--- src/rtl/lattice_sched_pkg.sv ---
// Shared definitions for the lattice nonce scheduler.
//   sched_state_t : scheduler FSM states
//   num_cores     : cores per issue derived from LOG2_NUM_CORES
//   last_nonce    : base nonce of the final issue, 2**nonce_bits - num_cores
package lattice_sched_pkg;

  typedef enum logic [1:0] {
    IDLE  = 2'd0,
    RUN   = 2'd1,
    DRAIN = 2'd2,
    DONE  = 2'd3
  } sched_state_t;

  function automatic int unsigned num_cores(input int unsigned log2_num_cores);
    return 32'd1 << log2_num_cores;
  endfunction

  // Computed as (2**nb - 1) - (cores - 1) so no intermediate needs nb+1 bits.
  function automatic logic [63:0] last_nonce(input int unsigned nonce_bits,
                                             input int unsigned log2_num_cores);
    logic [63:0] mask;
    mask = (nonce_bits >= 64) ? '1 : ((64'd1 << nonce_bits) - 64'd1);
    return mask - (64'(num_cores(log2_num_cores)) - 64'd1);
  endfunction

endpackage

--- src/rtl/lattice_inflight_counter.sv ---
// Up/down counter of issues outstanding in the lattice pipeline.
//   clk, rst : clock, asynchronous active-high reset
//   inc      : one issue entered the pipeline this cycle
//   dec      : one result left the pipeline this cycle
//   count    : current outstanding count
//   full     : count == MAX_COUNT
//   empty    : count == 0
// inc and dec together leave the count unchanged; dec at zero is ignored.
module lattice_inflight_counter #(
  parameter int unsigned MAX_COUNT = 64,
  parameter int unsigned CW        = $clog2(MAX_COUNT + 1)
) (
  input  logic          clk,
  input  logic          rst,
  input  logic          inc,
  input  logic          dec,
  output logic [CW-1:0] count,
  output logic          full,
  output logic          empty
);

  assign full  = (count == CW'(MAX_COUNT));
  assign empty = (count == '0);

  always_ff @(posedge clk or posedge rst) begin
    if (rst) begin
      count <= '0;
    end else if (inc && !dec) begin
      if (!full) count <= count + CW'(1);
    end else if (dec && !inc) begin
      if (!empty) count <= count - CW'(1);
    end
  end

endmodule

--- src/rtl/lattice_nonce_scheduler.sv ---
// Sequences one nonce-search job at a time into the lattice pipeline.
// Ports:
//   clk, rst          : clock, asynchronous active-high reset
//   job_valid/ready   : host job handshake (ready while idle)
//   abort             : level, cancels the current job
//   stall             : lattice cannot accept an issue (gates next cycle)
//   issue_valid/newBlock/nonce : registered issue to the first lattice block
//   result_valid/success/nonce : one result per issue from the last block
//   found_valid/nonce : first winning nonce of the current/last job
//   done              : one-cycle pulse at job completion
//   busy              : job in progress
module lattice_nonce_scheduler
  import lattice_sched_pkg::*;
#(
  parameter int unsigned LOG2_NUM_CORES = 1,
  parameter int unsigned NONCE_BITS     = 32,
  parameter int unsigned MAX_INFLIGHT   = 64
) (
  input  logic                  clk,
  input  logic                  rst,
  input  logic                  job_valid,
  output logic                  job_ready,
  input  logic                  abort,
  input  logic                  stall,
  output logic                  issue_valid,
  output logic                  issue_newBlock,
  output logic [NONCE_BITS-1:0] issue_nonce,
  input  logic                  result_valid,
  input  logic                  result_success,
  input  logic [NONCE_BITS-1:0] result_nonce,
  output logic                  found_valid,
  output logic [NONCE_BITS-1:0] found_nonce,
  output logic                  done,
  output logic                  busy
);

  localparam int unsigned NUM_CORES = num_cores(LOG2_NUM_CORES);
  localparam int unsigned CW        = $clog2(MAX_INFLIGHT + 1);
  localparam logic [NONCE_BITS-1:0] NONCE_STEP = NONCE_BITS'(NUM_CORES);
  localparam logic [NONCE_BITS-1:0] LAST_NONCE =
    NONCE_BITS'(last_nonce(NONCE_BITS, LOG2_NUM_CORES));

  sched_state_t          state, state_n;
  logic [NONCE_BITS-1:0] next_nonce, next_nonce_n;
  logic [NONCE_BITS-1:0] issue_nonce_n, found_nonce_n;
  logic                  issue_valid_n, issue_newblock_n, found_valid_n;
  logic                  aborted, aborted_n;
  logic [CW-1:0]         outstanding;
  logic                  cnt_full, cnt_empty;
  logic                  active, room, issue_ok, found_hit;

  lattice_inflight_counter #(
    .MAX_COUNT (MAX_INFLIGHT),
    .CW        (CW)
  ) u_inflight (
    .clk   (clk),
    .rst   (rst),
    .inc   (issue_valid),
    .dec   (result_valid && (state != IDLE)),
    .count (outstanding),
    .full  (cnt_full),
    .empty (cnt_empty)
  );

  assign job_ready = (state == IDLE);
  assign busy      = (state != IDLE);
  assign done      = (state == DONE);
  assign active    = (state == RUN) || (state == DRAIN);

  // Equivalent to outstanding + issue_valid < MAX_INFLIGHT, since the
  // registered issue is not yet in the count.
  assign room = !cnt_full &&
                !(issue_valid && (outstanding == CW'(MAX_INFLIGHT - 1)));

  assign found_hit = result_valid && result_success && active &&
                     !aborted && !abort && !found_valid;

  always_comb begin
    state_n          = state;
    issue_valid_n    = 1'b0;
    issue_newblock_n = 1'b0;
    issue_nonce_n    = issue_nonce;
    next_nonce_n     = next_nonce;
    found_valid_n    = found_valid;
    found_nonce_n    = found_nonce;
    aborted_n        = aborted;
    issue_ok         = 1'b0;

    if (found_hit) begin
      found_valid_n = 1'b1;
      found_nonce_n = result_nonce;
    end
    if (abort && active) aborted_n = 1'b1;

    case (state)
      IDLE: begin
        if (job_valid) begin
          state_n          = RUN;
          found_valid_n    = 1'b0;
          found_nonce_n    = '0;
          aborted_n        = 1'b0;
          issue_valid_n    = 1'b1;
          issue_newblock_n = 1'b1;
          issue_nonce_n    = '0;
          // Nonce 0 is consumed by the newBlock issue itself.
          next_nonce_n     = NONCE_STEP;
        end
      end
      RUN: begin
        issue_ok = !stall && !abort && !found_valid && room;
        if (issue_ok) begin
          issue_valid_n = 1'b1;
          issue_nonce_n = next_nonce;
          next_nonce_n  = next_nonce + NONCE_STEP;
        end
        if (abort || found_valid || (issue_ok && (next_nonce == LAST_NONCE)))
          state_n = DRAIN;
      end
      DRAIN: begin
        if (cnt_empty && !issue_valid) state_n = DONE;
      end
      DONE: begin
        state_n = IDLE;
      end
      default: begin
        state_n = IDLE;
      end
    endcase
  end

  always_ff @(posedge clk or posedge rst) begin
    if (rst) begin
      state          <= IDLE;
      issue_valid    <= 1'b0;
      issue_newBlock <= 1'b0;
      issue_nonce    <= '0;
      next_nonce     <= '0;
      found_valid    <= 1'b0;
      found_nonce    <= '0;
      aborted        <= 1'b0;
    end else begin
      state          <= state_n;
      issue_valid    <= issue_valid_n;
      issue_newBlock <= issue_newblock_n;
      issue_nonce    <= issue_nonce_n;
      next_nonce     <= next_nonce_n;
      found_valid    <= found_valid_n;
      found_nonce    <= found_nonce_n;
      aborted        <= aborted_n;
    end
  end

endmodule

--- config.mk ---
export PLATFORM = ihp-sg13g2
export DESIGN_NAME = lattice_nonce_scheduler
export DESIGN_NICKNAME = d
export VERILOG_FILES = /design/src/rtl/lattice_sched_pkg.sv /design/src/rtl/lattice_inflight_counter.sv /design/src/rtl/lattice_nonce_scheduler.sv
export SDC_FILE = /design/constraint.sdc
export NUM_CORES = 1
export LEC_CHECK = 0
export BUFFER_PORTS_ARGS = -buffer_cell sg13g2_buf_2
export CORE_ASPECT_RATIO = 0.5
export CORE_MARGIN = 22
export CORE_UTILIZATION = 50
export CTS_BUF_LIST = sg13g2_buf_16
export DETAILED_ROUTE_END_ITERATION = 7
export PLACE_DENSITY_LB_ADDON = 0.05
export SLEW_MARGIN = 25
export SYNTH_ARGS = -nofsm -noshare
export SYNTH_HDL_FRONTEND = slang
export SYNTH_SLANG_ARGS = --single-unit
--- constraint.sdc ---
create_clock -name clk -period 2.57 [get_ports clk]
set_input_delay 0.514 -clock clk [delete_from_list [all_inputs] [get_ports clk]]
set_output_delay 0.514 -clock clk [all_outputs]
set_load 0.005 [all_outputs]
--- ihp-sg13g2_excerpts/config.mk ---
# From ihp-sg13g2/config.mk (excerpt)
# A value set with ?= is a default, which the design's own settings replace.
export DONT_USE_CELLS += \
sg13g2_lgcp_1 \
sg13g2_sighold \
sg13g2_slgcp_1 \
sg13g2_dfrbp_2
export CORE_MARGIN ?= 17.5
export PLACE_DENSITY ?= 0.65
export MIN_ROUTING_LAYER    ?= Metal2
export MAX_ROUTING_LAYER    ?= Metal5
--- ihp-sg13g2_excerpts/tech.lef ---
# From ihp-sg13g2/lef/sg13g2_tech.lef (excerpt)
LAYER Metal2
  TYPE ROUTING ;
  DIRECTION VERTICAL ;
  PITCH 0.48 ;
  WIDTH 0.20 ;
END Metal2
LAYER Metal3
  TYPE ROUTING ;
  DIRECTION HORIZONTAL ;
  PITCH 0.42 ;
  WIDTH 0.20 ;
END Metal3
LAYER Metal4
  TYPE ROUTING ;
  DIRECTION VERTICAL ;
  PITCH 0.48 ;
  WIDTH 0.20 ;
END Metal4
LAYER Metal5
  TYPE ROUTING ;
  DIRECTION HORIZONTAL ;
  PITCH 0.42 ;
  WIDTH 0.20 ;
END Metal5
# From ihp-sg13g2/lef/sg13g2_stdcell.lef (excerpt)
SITE CoreSite
  CLASS CORE ;
  SIZE 0.48 BY 3.78 ;
END CoreSite
--- ihp-sg13g2_excerpts/setRC.tcl ---
# From ihp-sg13g2/setRC.tcl (excerpt)
# kohm/um and pF/um, for estimates until the routed wires are extracted.
set_layer_rc -layer Metal2 -resistance 2.53519E-03 -capacitance 1.69121E-04
set_layer_rc -layer Metal3 -resistance 1.54329E-03 -capacitance 1.82832E-04
set_layer_rc -layer Metal4 -resistance 6.31424E-04 -capacitance 1.66454E-04
set_layer_rc -layer Metal5 -resistance 6.84051E-04 -capacitance 8.57431E-05
set_wire_rc -signal -resistance 2.07259E-03 -capacitance 1.73072E-04
set_wire_rc -clock -resistance 2.48603E-03 -capacitance 1.44812E-04
--- ihp-sg13g2_excerpts/cells.lib ---
/* Excerpt of the cell library that the flow read, with its values unchanged. It holds, for a
   selection of cell families, the type with the most total area after synthesis (run 1). Some cells
   of the worst setup path after layout (run 1) are included. Delay tables are given for some arcs
   of that path, cut to the rows and columns near its slews and loads. Where several tables fit an
   arc's edges, the slowest sets its delay; tables that set no delay on this path are left out. The
   other tables are samples, cut to their first index points. Everything else is left out. */
/* ihp-sg13g2/lib/sg13g2_stdcell_typ_1p20V_25C.lib */
library (sg13g2_stdcell_typ_1p20V_25C) {
  delay_model : table_lookup;
  capacitive_load_unit (1,pf);
  leakage_power_unit : "1pW";
  time_unit : "1ns";
  voltage_unit : "1V";
  nom_temperature : 25;
  nom_voltage : 1.2;
  operating_conditions (sg13g2_stdcell_typ_1p20V_25C) {
    process : 1;
    temperature : 25;
    voltage : 1.2;
  }
  lu_table_template (TIMING_DELAY_7x7ds1) {
    variable_1 : input_net_transition;
    variable_2 : total_output_net_capacitance;
  }
  power_lut_template (passive_POWER_7x1ds1) {
    variable_1 : input_transition_time;
  }
  cell (sg13g2_a21oi_1) {
    area : 9.072;
    cell_leakage_power : 114.477;
    pin (Y) {
      direction : "output";
      function : "!((A1*A2)+B1)";
      timing () {
        related_pin : "B1";
        timing_sense : negative_unate;
        timing_type : combinational;
        when : "(A1 * !A2)";
        cell_fall (TIMING_DELAY_7x7ds1) {
          index_1 ("0.0186, 0.0966, 0.174, 0.3294");
          index_2 ("0.001, 0.0234");
          values ( \
            "0.0222611, 0.0743531", \
            "0.0440485, 0.120523", \
            "0.0556424, 0.155019", \
            "0.0705636, 0.206756" \
          );
        }
      }
    }
    pin (A1) {
      direction : "input";
      capacitance : 0.00301392;
    }
    pin (A2) {
      direction : "input";
      capacitance : 0.00304949;
    }
    pin (B1) {
      direction : "input";
      capacitance : 0.00287829;
    }
  }
  cell (sg13g2_buf_1) {
    area : 7.2576;
    pin (X) {
      direction : "output";
      function : "A";
      timing () {
        related_pin : "A";
        timing_sense : positive_unate;
        timing_type : combinational;
        cell_rise (TIMING_DELAY_7x7ds1) {
          index_1 ("0.0966, 0.174");
          index_2 ("0.0234, 0.039");
          values ( \
            "0.149228, 0.192875", \
            "0.170779, 0.214343" \
          );
        }
      }
    }
    pin (A) {
      direction : "input";
      capacitance : 0.00226339;
    }
  }
  cell (sg13g2_dfrbpq_1) {
    area : 48.9888;
    cell_leakage_power : 510.516;
    pin (Q) {
      direction : "output";
      function : "IQ";
      timing () {
        related_pin : "CLK";
        timing_sense : non_unate;
        timing_type : rising_edge;
        cell_fall (TIMING_DELAY_7x7ds1) {
          index_1 ("0.0186, 0.0966, 0.174");
          index_2 ("0.0234, 0.039, 0.0648");
          values ( \
            "0.209118, 0.243731, 0.300859", \
            "0.246853, 0.281603, 0.338701", \
            "0.272107, 0.306819, 0.363899" \
          );
        }
      }
    }
    pin (CLK) {
      direction : "input";
      capacitance : 0.00276968;
      internal_power () {
        rise_power (passive_POWER_7x1ds1) {
          index_1 ("0.0186, 0.0966");
          values ( \
            "0.0110468, 0.0106605" \
          );
        }
      }
    }
    pin (D) {
      direction : "input";
      capacitance : 0.00141962;
    }
    pin (RESET_B) {
      direction : "input";
      capacitance : 0.00508666;
    }
    ff (IQ,IQN) {
      clear : "RESET_B'";
      clocked_on : "CLK";
      next_state : "D";
    }
  }
  cell (sg13g2_inv_1) {
    area : 5.4432;
    pin (Y) {
      direction : "output";
      function : "!(A)";
      timing () {
        related_pin : "A";
        timing_sense : negative_unate;
        timing_type : combinational;
        cell_rise (TIMING_DELAY_7x7ds1) {
          index_1 ("0.174, 0.3294, 0.6408");
          index_2 ("0.001, 0.0234, 0.039");
          values ( \
            "0.0494593, 0.16103, 0.211237", \
            "0.06145, 0.213087, 0.276414", \
            "0.0755205, 0.288689, 0.374069" \
          );
        }
      }
    }
    pin (A) {
      direction : "input";
      capacitance : 0.00286745;
    }
  }
  cell (sg13g2_mux2_1) {
    area : 18.144;
    cell_leakage_power : 246.339;
    pin (X) {
      direction : "output";
      function : "(!S*A0)+(S*A1)";
    }
    pin (A0) {
      direction : "input";
      capacitance : 0.00278055;
    }
    pin (A1) {
      direction : "input";
      capacitance : 0.00288461;
    }
    pin (S) {
      direction : "input";
      capacitance : 0.00505031;
    }
  }
  cell (sg13g2_nand2_1) {
    area : 7.2576;
    cell_leakage_power : 81.2456;
    pin (Y) {
      direction : "output";
      function : "!(A*B)";
      timing () {
        related_pin : "B";
        timing_sense : negative_unate;
        timing_type : combinational;
        cell_fall (TIMING_DELAY_7x7ds1) {
          index_1 ("0.174, 0.3294");
          index_2 ("0.039, 0.0648");
          values ( \
            "0.264002, 0.370969", \
            "0.323694, 0.43819" \
          );
        }
      }
    }
    pin (A) {
      direction : "input";
      capacitance : 0.00288593;
    }
    pin (B) {
      direction : "input";
      capacitance : 0.00297812;
    }
  }
  cell (sg13g2_nor2_1) {
    area : 7.2576;
    pin (Y) {
      direction : "output";
      function : "!(A+B)";
      timing () {
        related_pin : "A";
        timing_sense : negative_unate;
        timing_type : combinational;
        cell_rise (TIMING_DELAY_7x7ds1) {
          index_1 ("0.0186, 0.0966, 0.174");
          index_2 ("0.001, 0.0234");
          values ( \
            "0.0419479, 0.172917", \
            "0.0656106, 0.20404", \
            "0.078468, 0.231196" \
          );
        }
      }
    }
    pin (A) {
      direction : "input";
      capacitance : 0.00304068;
    }
    pin (B) {
      direction : "input";
      capacitance : 0.00291906;
    }
  }
  cell (sg13g2_o21ai_1) {
    area : 9.072;
    cell_leakage_power : 126.64;
    pin (Y) {
      direction : "output";
      function : "!((A1+A2)*B1)";
    }
    pin (A1) {
      direction : "input";
      capacitance : 0.00337155;
    }
    pin (A2) {
      direction : "input";
      capacitance : 0.0033406;
    }
    pin (B1) {
      direction : "input";
      capacitance : 0.00320963;
    }
  }
}
; ---- Yosys cells after proc, flatten, opt, wreduce, memory -nomap -nowiden
; Index checks and enable logic that the tools add are counted.
[op_classes]
n_lt_le_gt_ge = 0
bitwise = 0
n_addsub = 3
multipliers = 0
reduce_logical = 35
n_eq_ne = 12
n_mux = 27
div = 0
shifts = 0
[ops]
columns = op, n
row1 = two-way mux 32 bit, 7
row2 = case mux 32 bit (2 select lines), 2
row3 = adder 32 x 2 -> 32 bit (second input constant), 1
row4 = == test 32 bit (second input constant), 1
row5 = two-way mux 7 bit, 4
row6 = logical AND 1 bit, 16
row7 = two-way mux 1 bit, 9
row8 = AND reduction 3 bit, 3
row9 = zero test 1 bit, 8
row10 = != test 2 x 1 -> 1 bit (second input constant), 4
row11 = case mux 2 bit (4 select lines), 1
row12 = adder 7 x 1 -> 7 bit (second input constant), 1
row13 = == test 7 x 6 -> 1 bit (second input constant), 1
row14 = == test 7 bit (second input constant), 1
row15 = zero test 7 bit, 1
row16 = subtractor 7 x 1 -> 7 bit (second input constant), 1
row17 = two-way mux 2 bit, 3
row18 = nonzero test 2 bit, 3
row19 = == test 2 bit (second input constant), 2
row20 = != test 2 bit (second input constant), 2
row21 = logical OR 1 bit, 3
row22 = == test 2 x 1 -> 1 bit (second input constant), 1
row23 = zero test 2 bit, 1
row24 = case mux 1 bit (2 select lines), 1
[word_totals]
latchBits = 0
regBits = 109
rom_bits = 0
output_inout_bits = 70
memories = 0
wordCells = 86
in_bits = 39
mem_bits_rw = 0

; ---- Logic depth before layout (Yosys ltp)
; Gate-level depths: netlist (run 1).
[logic_depth]
depth_word = 9
ltp_mapped = 10
ltp_nobuf = 6

; ---- By module
; A second synthesis (run 1) with hierarchy kept.
[unflattened]
hier_cells = 555
hier_area_um2 = 9284.2
[by_module_without_submodules]
columns = module, cells_each, area_each_um2, n_inst
row1 = lattice_nonce_scheduler, 510, 8522.2, 1
row2 = lattice_inflight_counter, 45, 762.0, 1

; ---- Least setup slack after synthesis (run 1)
; OpenSTA, ideal clock, no wires.
[synth_path]
path_type = in2reg
startpoint = in abort
endpoint = reg next_nonce[27]
slack_ps = 994
cell_stages = 9
arrival_ps = 1448
n_path_buf = 4
path_cell_list = or2_1 -> buf_1 -> nor3_1 -> and3_1 -> buf_2 -> buf_8 -> buf_8 -> nand4_1 -> a22oi_1
[synth_between]
elab_chain_len = 6
[synth_rtl]
columns = item, line
row1 = from (decl), lattice_nonce_scheduler.sv:23  ; input logic abort,
row2 = zero test 1 bit, lattice_nonce_scheduler.sv:110  ; issue_ok = !stall && !abort && !found_valid && room;
row3 = logical AND 1 bit (3 in a row), lattice_nonce_scheduler.sv:110
row4 = != test 2 x 1 -> 1 bit (no line), --
row5 = AND reduction 3 bit (no line), --
row6 = to (signal assigned), lattice_nonce_scheduler.sv:146  ; next_nonce <= next_nonce_n;
row7 = to (decl), lattice_nonce_scheduler.sv:44  ; logic [NONCE_BITS-1:0] next_nonce, next_nonce_n;
; No other way between the ends.
; A chain may end at the register's enable or synchronous reset.

; ---- Worst setup path after layout (run 1)
[layout_path]
startpoint = reg state[1]
endpoint = reg found_nonce[20]
[layout_between]
elab_chain_len = 9
word_cells_on_any_way = 11
classes_between = eq/ne: 2 / mux: 3 / reduce/logical: 6
[layout_rtl]
columns = item, line
row1 = from (decl), lattice_nonce_scheduler.sv:43  ; sched_state_t state, state_n;
row2 = from (signal assigned), lattice_nonce_scheduler.sv:142  ; state <= state_n;
row3 = == test 2 x 1 -> 1 bit / == test 2 bit (equally long branches), lattice_nonce_scheduler.sv:68  ; assign active = (state == RUN) || (state == DRAIN);
row4 = logical OR 1 bit, lattice_nonce_scheduler.sv:68
row5 = logical AND 1 bit (2 in a row), lattice_nonce_scheduler.sv:75  ; assign found_hit = result_valid && result_success && active &&
row6 = logical AND 1 bit (2 in a row), lattice_nonce_scheduler.sv:76  ; !aborted && !abort && !found_valid;
row7 = two-way mux 32 bit, lattice_nonce_scheduler.sv:89  ; if (found_hit) begin
row8 = two-way mux 32 bit, lattice_nonce_scheduler.sv:97  ; if (job_valid) begin
row9 = two-way mux 32 bit (*), lattice_nonce_scheduler.sv:95  ; case (state)
row10 = via found_nonce_n[20], lattice_nonce_scheduler.sv:45  ; logic [NONCE_BITS-1:0] issue_nonce_n, found_nonce_n;
row11 = to (signal assigned), lattice_nonce_scheduler.sv:148  ; found_nonce <= found_nonce_n;
row12 = to (decl), lattice_nonce_scheduler.sv:32  ; output logic [NONCE_BITS-1:0] found_nonce,
; The timed path passes the listed nets; every way through them passes the cells marked *.

; ---- Cells and area after synthesis (run 1), for the excerpt's cell types
[synth_cell_usage]
columns = cell, n, area_um2
row1 = dfrbpq_1, 107, 5241.8
row2 = nand2_1, 89, 645.9
row3 = o21ai_1, 48, 435.5
row4 = a21oi_1, 45, 408.2
row5 = mux2_1, 18, 326.6
row6 = buf_1, 24, 174.2
row7 = inv_1, 31, 168.7
row8 = nor2_1, 17, 123.4
row9 = types not in the excerpt (25), 188, 2129.6
row10 = total, 567, 9653.9

; ---- Worst setup path after layout (run 1), arc by arc
; Loads are pin plus wire capacitance. Wire resistance can move a delay away from a plain table lookup.
[layout_path_start]
path_type = reg2reg
launch_clock_arrival_ns = 0.2131
[layout_path_arcs]
columns = cell, pins, edge_in_out, wire_delay_in_ns, input_slew_ns, load_cap_pF, cell_delay_ns
row1 = dfrbpq_1, CLK to Q, rise to fall, 0.0000, 0.0253, 0.0301, 0.2268
row2 = nor2_1, A to Y, fall to rise, 0.0002, 0.0976, 0.0231, 0.2022
row3 = nand2_1, B to Y, rise to fall, 0.0001, 0.2042, 0.0462, 0.3048
row4 = inv_1, A to Y, fall to rise, 0.0011, 0.2761, 0.0179, 0.1615
row5 = buf_1, A to X, rise to rise, 0.0001, 0.1370, 0.0276, 0.1720
row6 = buf_1, A to X, rise to rise, 0.0005, 0.1190, 0.0319, 0.1791
row7 = buf_1, A to X, rise to rise, 0.0004, 0.1361, 0.0333, 0.1876
row8 = buf_1, A to X, rise to rise, 0.0001, 0.1417, 0.0358, 0.1962
row9 = a21oi_1, B1 to Y, rise to fall, 0.0002, 0.1517, 0.0061, 0.0733
[layout_path_end]
arrival_ns = 1.9195
required_ns = 2.6597
slack_ns = 0.7402

==> metrics.md, run 1 <==
| Metric | Value |
|---|---|
| TritonCTS clock tree | `built` |
| DRT iter0 DRCs | `178` |
| Clock sink count | `107` |
| Total core area | `18600 um2` |
| Cell count after synthesis | `roughly 570` |
| Unrepaired setup endpoints after global routing | `no` |
| Netlist cell types | `33` |
| Peak supply drop | `roughly 8 mV` |
| Die ar. | `between 30000 and 40000 um2` |
| # rows | `25` |
| Lkg Pwr | `514 nW` |
| Kind of critical path | `flip-flop to flip-flop` |
| Final setup fails | `0` |
| Pin count of the biggest net entering global routing | `17` |
| First-pass GRT wire length | `29700 um` |
| GRT overflow | `0` |
| DRC violations left | `0` |
| Tmin final | `1.83 ns` |
| Worst-path maximum fanout | `8` |
| Routed wl Metal4 | `110 um` |
| Most frequent cell after synthesis | `dfrbpq_1` |
| Global Route Usage Sum | `0.0743` |
| Share of layout cells above drive strength 1 | `0.184` |
| Reg2Reg Depth | `8` |
| Pwr dens | `between 400 and 500 nW/um2` |
| Main flop type after synthesis | `dfrbpq_1` |
| Status | `finished with violations` |
| # diodes | `0` |
| Initial antenna violation count | `0` |
| Yosys warns | `1` |
| DRT Wirelength | `roughly 19000 um` |
| Post-synth top cells | `dfrbpq_1, nand2_1, o21ai_1, a21oi_1, nand3_1` |
| Net Count, Synth | `606` |
| CTS Hold Bufs | `0` |
| Worst EP arrival | `1.92 ns` |
| Die width | `241 um` |
| Worst Max-Slew Pin Slew | `0.388 ns` |
| # resized after CTS | `0` |
| Logic gate share of total power | `0.168` |
| Crit share post-route | `0.712` |
| Synth top area cells | `dfrbpq_1, nand2_1, o21ai_1` |
| Latest clock arrival within the worst-skew pair | `0.22 ns` |
| Min-Delay Path Class | `flip-flop to flip-flop` |
| Final Hold Fails | `0` |
| Taps Inserted | `0` |
| Clock root buffer | `buf_16` |
| Hold Path Depth | `2` |
| Per-cell routed wire length | `27.1 um` |
| Area after DPL | `between 10000 and 15000 um2` |
| Critical path required time | `2.66 ns` |
| Wl on Metal2 | `9850 um` |
| Register area | `5240 um2` |
| Relative slew margins | `0.845` |
| Layout Nets | `742` |
| GPL Wtd Cong | `0.585` |
| Port Buffers | `107` |
| Area of the multi-input gates | `between 3000 and 4000 um2` |
| Detail Placement HPWL | `between 10000 and 15000 um` |
| Nature of the critical path endpoint | `flip-flop` |
| Yosys top cell by area | `dfrbpq_1` |
| Max-slew violation count | `0` |
| Vias per Instance | `just over 6` |
| Dpl ws | `around 0.56 ns` |
| CTS Buf Count | `17` |
| Starting Density | `0.520` |
| Clock Path Buffers | `2` |
| Post-route ant nets | `0` |
| Net switching power | `0.00111 W` |
| Post-CTS Setup Inserts | `0` |
| Sw frac | `0.221` |
| Fin util | `0.612` |
| Post-route cell area | `~11000 um2` |
| Final Skew | `0.00343 ns` |
| Max-cap violation count | `0` |
| Setup TNS | `0 ns` |
| Clock transition at path regs | `0.03 ns` |
| Sequential share of the synthesized area | `0.543` |
| Number of synthesized register bits | `around 110` |
| Fin worst setup slack | `0.740 ns` |
| Mapped Area | `9650 um2` |
| Fmax | `547 MHz` |
| Top-Level Pins | `109` |
| DR WL Metal3 | `9160 um` |
| H-tree depth | `4` |
| Vias in the first global route | `4637` |
| Pre-antenna DRT Iters | `4` |
| Max-fanout violation count | `1` |
| Syn_area_per_cell | `roughly 17 um2` |
| Clock share of power | `0.285` |
| Cell Int Power | `a little under 0.004 W` |
| Startpoint Class | `flip-flop` |
| Die Span Y | `142 um` |
| DR vias | `about 4.4k` |
| Number of fillers in the final layout | `976` |
| Post-synth top area share | `0.543` |
| Area Growth Syn to Fin | `17.6%` |
| Failing checks | `max-fanout violations` |
| Sequential Power Share | `0.547` |
[state kept, by name (all words and copies together), names as in the netlist]
name / count
issue_nonce: 31
found_valid: 1
found_nonce: 32
issue_newBlock: 1
issue_valid: 1
aborted: 1
state: 2
next_nonce: 31
u_inflight.count: 7
[cells by family (layout without fill, tap and decap cells)]
logic type / after synthesis / in the layout / share of synthesized area
flops: 107 / 107 / 0.543
simple gates: 227 / 227 / 0.214
xor+xnor: 10 / 10 / 0.0150
other cells: 1 / 1 / 0.000752
compound gates: 121 / 121 / 0.122
mux: 18 / 18 / 0.0338
buf+inv: 83 / 222 / 0.0722
[power by group through the flow]
stage / clock network (W) / registers [W] / logic [W]
2_1_floorplan: 0 / 0.00272 / 0.000644
3_3_place_gp: 0 / 0.00276 / 0.000841
3_5_place_dp: 0 / 0.00277 / 0.000849
4_1_cts: 0.00146 / 0.00275 / 0.000852
5_1_grt: 0.00151 / 0.00278 / 0.000942
6_report: 0.00144 / 0.00275 / 0.000845
[metrics by stage]
| step | instances | total power [W] | hold slack, ns |
|---|---|---|---|
| floorplan | 567 | 0.00336 | 0.274 |
| global placement | 684 | 0.00361 | 0.275 |
| finish | 706 | 0.00503 | 0.288 |
| detailed placement | 684 | 0.00362 | 0.280 |
| CTS | 706 | 0.00506 | 0.288 |
| global route | 706 | 0.00523 | 0.299 |
[critical path: stages, from the launching register on]
cell and delay (ns):
dfrbpq_1 0.23, nor2_1 0.20, nand2_1 0.30, inv_1 0.16, buf_1 0.17, buf_1 0.18, buf_1 0.19, buf_1 0.20
a21oi_1 0.07
[cell usage in the layout (no fill, tap or decap), drive strengths merged]
cell type | netlist | routed
and4 | 9 | 9
and3 | 5 | 5
nand2 | 89 | 89
dfrbpq | 107 | 107
and2 | 5 | 5
nor2 | 17 | 17
a21oi | 45 | 45
or4 | 4 | 4
inv | 32 | 37
mux2 | 18 | 18
or3 | 5 | 5
nor4 | 9 | 9
tielo | 1 | 1
a21o | 15 | 15
a22oi | 13 | 13
xor2 | 2 | 2
nand3b | 2 | 2
buf | 51 | 185
nand3 | 43 | 43
nor3 | 9 | 9
xnor2 | 8 | 8
nand2b | 4 | 4
o21ai | 48 | 48
nand4 | 18 | 18
nor2b | 4 | 4
or2 | 4 | 4
[per-layer routing]
layer   GRT usage  vias up  share of wire
Metal5          0        -              0
Metal4          0        0         0.0058
Metal3      0.127       29           0.48
Metal2      0.176     2021           0.52
Metal1          -     2303              -
[area by class of cell]
| type | instances | share of cell area |
|---|---|---|
| clock buffer | 17 | 0.0679 |
| clock inverter | 5 | 0.00240 |
| inverter | 32 | 0.0165 |
| multi-input combinational | 376 | 0.327 |
| sequential | 107 | 0.462 |
| tie | 1 | 0.000639 |
| timing repair buffer | 168 | 0.125 |
[path summary, 6_finish.rpt]
| check | end | startpoint | slack [ns] |
|---|---|---|---|
| worst max register to register | found_nonce[20] | state[1] | 0.74 |
| worst min register to register | issue_nonce[14] | issue_nonce[14] | 0.29 |
| max in group asynchronous | found_nonce[11] | rst | 1.34 |
| worst min-delay path | issue_nonce[14] | issue_nonce[14] | 0.29 |
| min in group asynchronous | issue_nonce[19] | rst | 0.89 |
| worst max-delay path | found_nonce[20] | state[1] | 0.74 |
No activity file was read; power rests on OpenSTA's default activity.
==> inputs of run 2 (changes only) <==
--- a/config.mk
+++ b/config.mk
@@ -8,7 +8,7 @@
 export BUFFER_PORTS_ARGS = -buffer_cell sg13g2_buf_2
 export CORE_ASPECT_RATIO = 0.5
 export CORE_MARGIN = 22
-export CORE_UTILIZATION = 50
+export CORE_UTILIZATION = 56
 export CTS_BUF_LIST = sg13g2_buf_16
 export DETAILED_ROUTE_END_ITERATION = 7
 export PLACE_DENSITY_LB_ADDON = 0.05
==> constraint.sdc (replaced) <==
create_clock -name clk -period 1.74 [get_ports clk]
set_input_delay 0.348 -clock clk [delete_from_list [all_inputs] [get_ports clk]]
set_output_delay 0.348 -clock clk [all_outputs]
set_load 0.005 [all_outputs]
==> metrics.md, run 2 (synthesized netlist as in run 1, its figures left out) <==
| Metric | Value |
|---|---|
| Final Skew | `0.00636 ns (was 0.00343 ns)` |
| Lkg Pwr | `404 nW (was 514 nW)` |
| Fin worst setup slack | `0.136 ns (was 0.740 ns)` |
| Vias in the first global route | `4637 (unchanged)` |
| # rows | `24 (was 25)` |
| Min-Delay Path Class | `flip-flop to flip-flop (unchanged)` |
| Routed wl Metal4 | `338 um (was 110 um)` |
| Kind of critical path | `flip-flop to flip-flop (unchanged)` |
| Global Route Usage Sum | `0.0793 (was 0.0743)` |
| Max-cap violation count | `0 (unchanged)` |
| Vias per Instance | `6.18 (was 6.17)` |
| GRT overflow | `0 (unchanged)` |
| CTS Hold Bufs | `0 (unchanged)` |
| DRT iter0 DRCs | `304 (was 178)` |
| DRC violations left | `0 (unchanged)` |
| Failing checks | `max-fanout violations (unchanged)` |
| Final setup fails | `0 (unchanged)` |
| Pwr dens | `645 nW/um2 (was 443 nW/um2)` |
| Per-cell routed wire length | `25.9 um (was 27.1 um)` |
| Setup TNS | `0 ns (unchanged)` |
| Relative slew margins | `0.878 (was 0.845)` |
| Pin count of the biggest net entering global routing | `17 (unchanged)` |
| Fmax | `623 MHz (was 547 MHz)` |
| Layout Nets | `768 (was 742)` |
| Total core area | `16800 um2 (was 18600 um2)` |
| Clock root buffer | `buf_16 (unchanged)` |
| Taps Inserted | `0 (unchanged)` |
| Nature of the critical path endpoint | `flip-flop (unchanged)` |
| Wl on Metal2 | `9780 um (was 9850 um)` |
| Clock transition at path regs | `0.03 ns (about the same)` |
| Startpoint Class | `flip-flop (unchanged)` |
| Tmin final | `1.60 ns (was 1.83 ns)` |
| Top reg by flops | `found_nonce (unchanged)` |
| Clock Path Buffers | `2 (unchanged)` |
| Non-filler instance count after layout | `732 (was 706)` |
| Max-fanout violation count | `1 (unchanged)` |
| Latest clock arrival within the worst-skew pair | `0.22 ns (about the same)` |
| Die width | `230 um (was 241 um)` |
| Die ar. | `31400 um2 (was 34200 um2)` |
| TritonCTS clock tree | `built (unchanged)` |
| Worst Max-Slew Pin Slew | `0.305 ns (was 0.388 ns)` |
| Status | `finished with violations (unchanged)` |
| Max-slew violation count | `0 (unchanged)` |
| Starting Density | `0.574 (was 0.520)` |
| GPL Wtd Cong | `0.506 (was 0.585)` |
| Most frequent cells in the layout | `buf_2, dfrbpq_1, nand2_1 (unchanged)` |
| Share of layout cells above drive strength 1 | `0.190 (was 0.184)` |
| Crit share post-route | `0.922 (was 0.712)` |
| Dpl ws | `0.136 ns (was 0.564 ns)` |
| # diodes | `0 (unchanged)` |
| Initial antenna violation count | `0 (unchanged)` |
| Area Growth Syn to Fin | `20.1% (was 17.6%)` |
| Detail Placement HPWL | `14700 um (was 14900 um)` |
| Commonest non-fill, non-tap cell in the layout | `buf_2 (unchanged)` |
| Port Buffers | `107 (unchanged)` |
| Critical path required time | `1.83 ns (was 2.66 ns)` |
| DRT Wirelength | `19000 um (was 19100 um)` |
| DR WL Metal3 | `8870 um (was 9160 um)` |
| Top Registers | `found_nonce (32), issue_nonce (31), next_nonce (31) (unchanged)` |
| Clock sink count | `107 (unchanged)` |
| Die Span Y | `137 um (was 142 um)` |
| Worst-path maximum fanout | `8 (unchanged)` |
| CTS Buf Count | `17 (unchanged)` |
| DR vias | `4521 (was 4353)` |
| Peak supply drop | `26.0 mV (was 7.80 mV)` |
| Pre-antenna DRT Iters | `4 (unchanged)` |
| Final Hold Fails | `0 (unchanged)` |
| First-pass GRT wire length | `29600 um (was 29700 um)` |
| Post-route ant nets | `0 (unchanged)` |
| Unrepaired setup endpoints after global routing | `no (unchanged)` |
| Top-Level Pins | `109 (unchanged)` |
| Inst Count DP | `708 (was 684)` |
| Max reg flops | `32 (unchanged)` |
| Worst EP arrival | `1.70 ns (was 1.92 ns)` |
| H-tree depth | `4 (unchanged)` |
[run 2: cell count changes in the layout (fill, tap and decap cells not counted)]
cell / previous run / this run
buf_4: 0 / 3
inv_2: 0 / 1
buf_1: 60 / 78
inv_1: 36 / 35
buf_8: 0 / 1
buf_2: 108 / 112
[run 2: what timing repair did]
action | 4_1_cts | 5_1_grt
setup buffers | 0 | 2
resized for setup | 0 | 0
endpoints found under the setup margin | 0 | 24
[run 2: routing by layer]
metal   share of wire  vias to the layer above  global-route usage
Metal1              -                     2359                   -
Metal2           0.52                     2095               0.189
Metal5              0                        -                   0
Metal3           0.47                       67               0.134
Metal4          0.018                        0            0.000138
[run 2: layout make-up]
| class | instances | area, um2 |
|---|---|---|
| clock buffers | 17 | 771 |
| clock inverters | 5 | 27.2 |
| fillers | 782 | 5210 |
| inverters | 32 | 189 |
| multi-input cells | 376 | 3710 |
| flip-flops and latches | 107 | 5240 |
| tie cells | 1 | 7.26 |
| repair buffers | 194 | 1650 |
[run 2: critical path: stages (launching register included)]
cell and delay [ns]:
dfrbpq_1 0.22, or4_1 0.26, or4_1 0.24, and3_1 0.16, nor2_1 0.25, inv_8 0.05, buf_2 0.14, mux2_1 0.15
[run 2: worst paths after layout]
| path | from | to | slack (ns) | cells past startpoint |
|---|---|---|---|---|
| min in group asynchronous | rst | found_nonce[29] | 0.38 | 2 |
| worst min register to register | issue_nonce[27] | issue_nonce[27] | 0.29 | 2 |
| worst max register to register | u_inflight.count[1] | issue_nonce[15] | 0.14 | 7 |
| worst max-delay path | u_inflight.count[1] | issue_nonce[15] | 0.14 | 7 |
| worst min-delay path | issue_nonce[27] | issue_nonce[27] | 0.29 | 2 |
| max in group asynchronous | rst | issue_nonce[21] | 0.83 | 4 |
[run 2: metrics by stage]
step | hold WS, ns | utilization | area (um2) | power [W]
3_5_place_dp | 0.282 | 0.641 | 10800 | 0.00539
5_1_grt | 0.275 | 0.690 | 11600 | 0.00777
6_report | 0.287 | 0.690 | 11600 | 0.00748
2_1_floorplan | 0.274 | - | 9660 | 0.00495
3_3_place_gp | 0.275 | 0.641 | 10800 | 0.00537
4_1_cts | 0.278 | 0.688 | 11600 | 0.00752
[run 2: where the power goes]
part / internal [W] / switching [W]
sequential: 0.00385 / 0.000167
combinational: 0.000573 / 0.000772
clock: 0.00142 / 0.000701
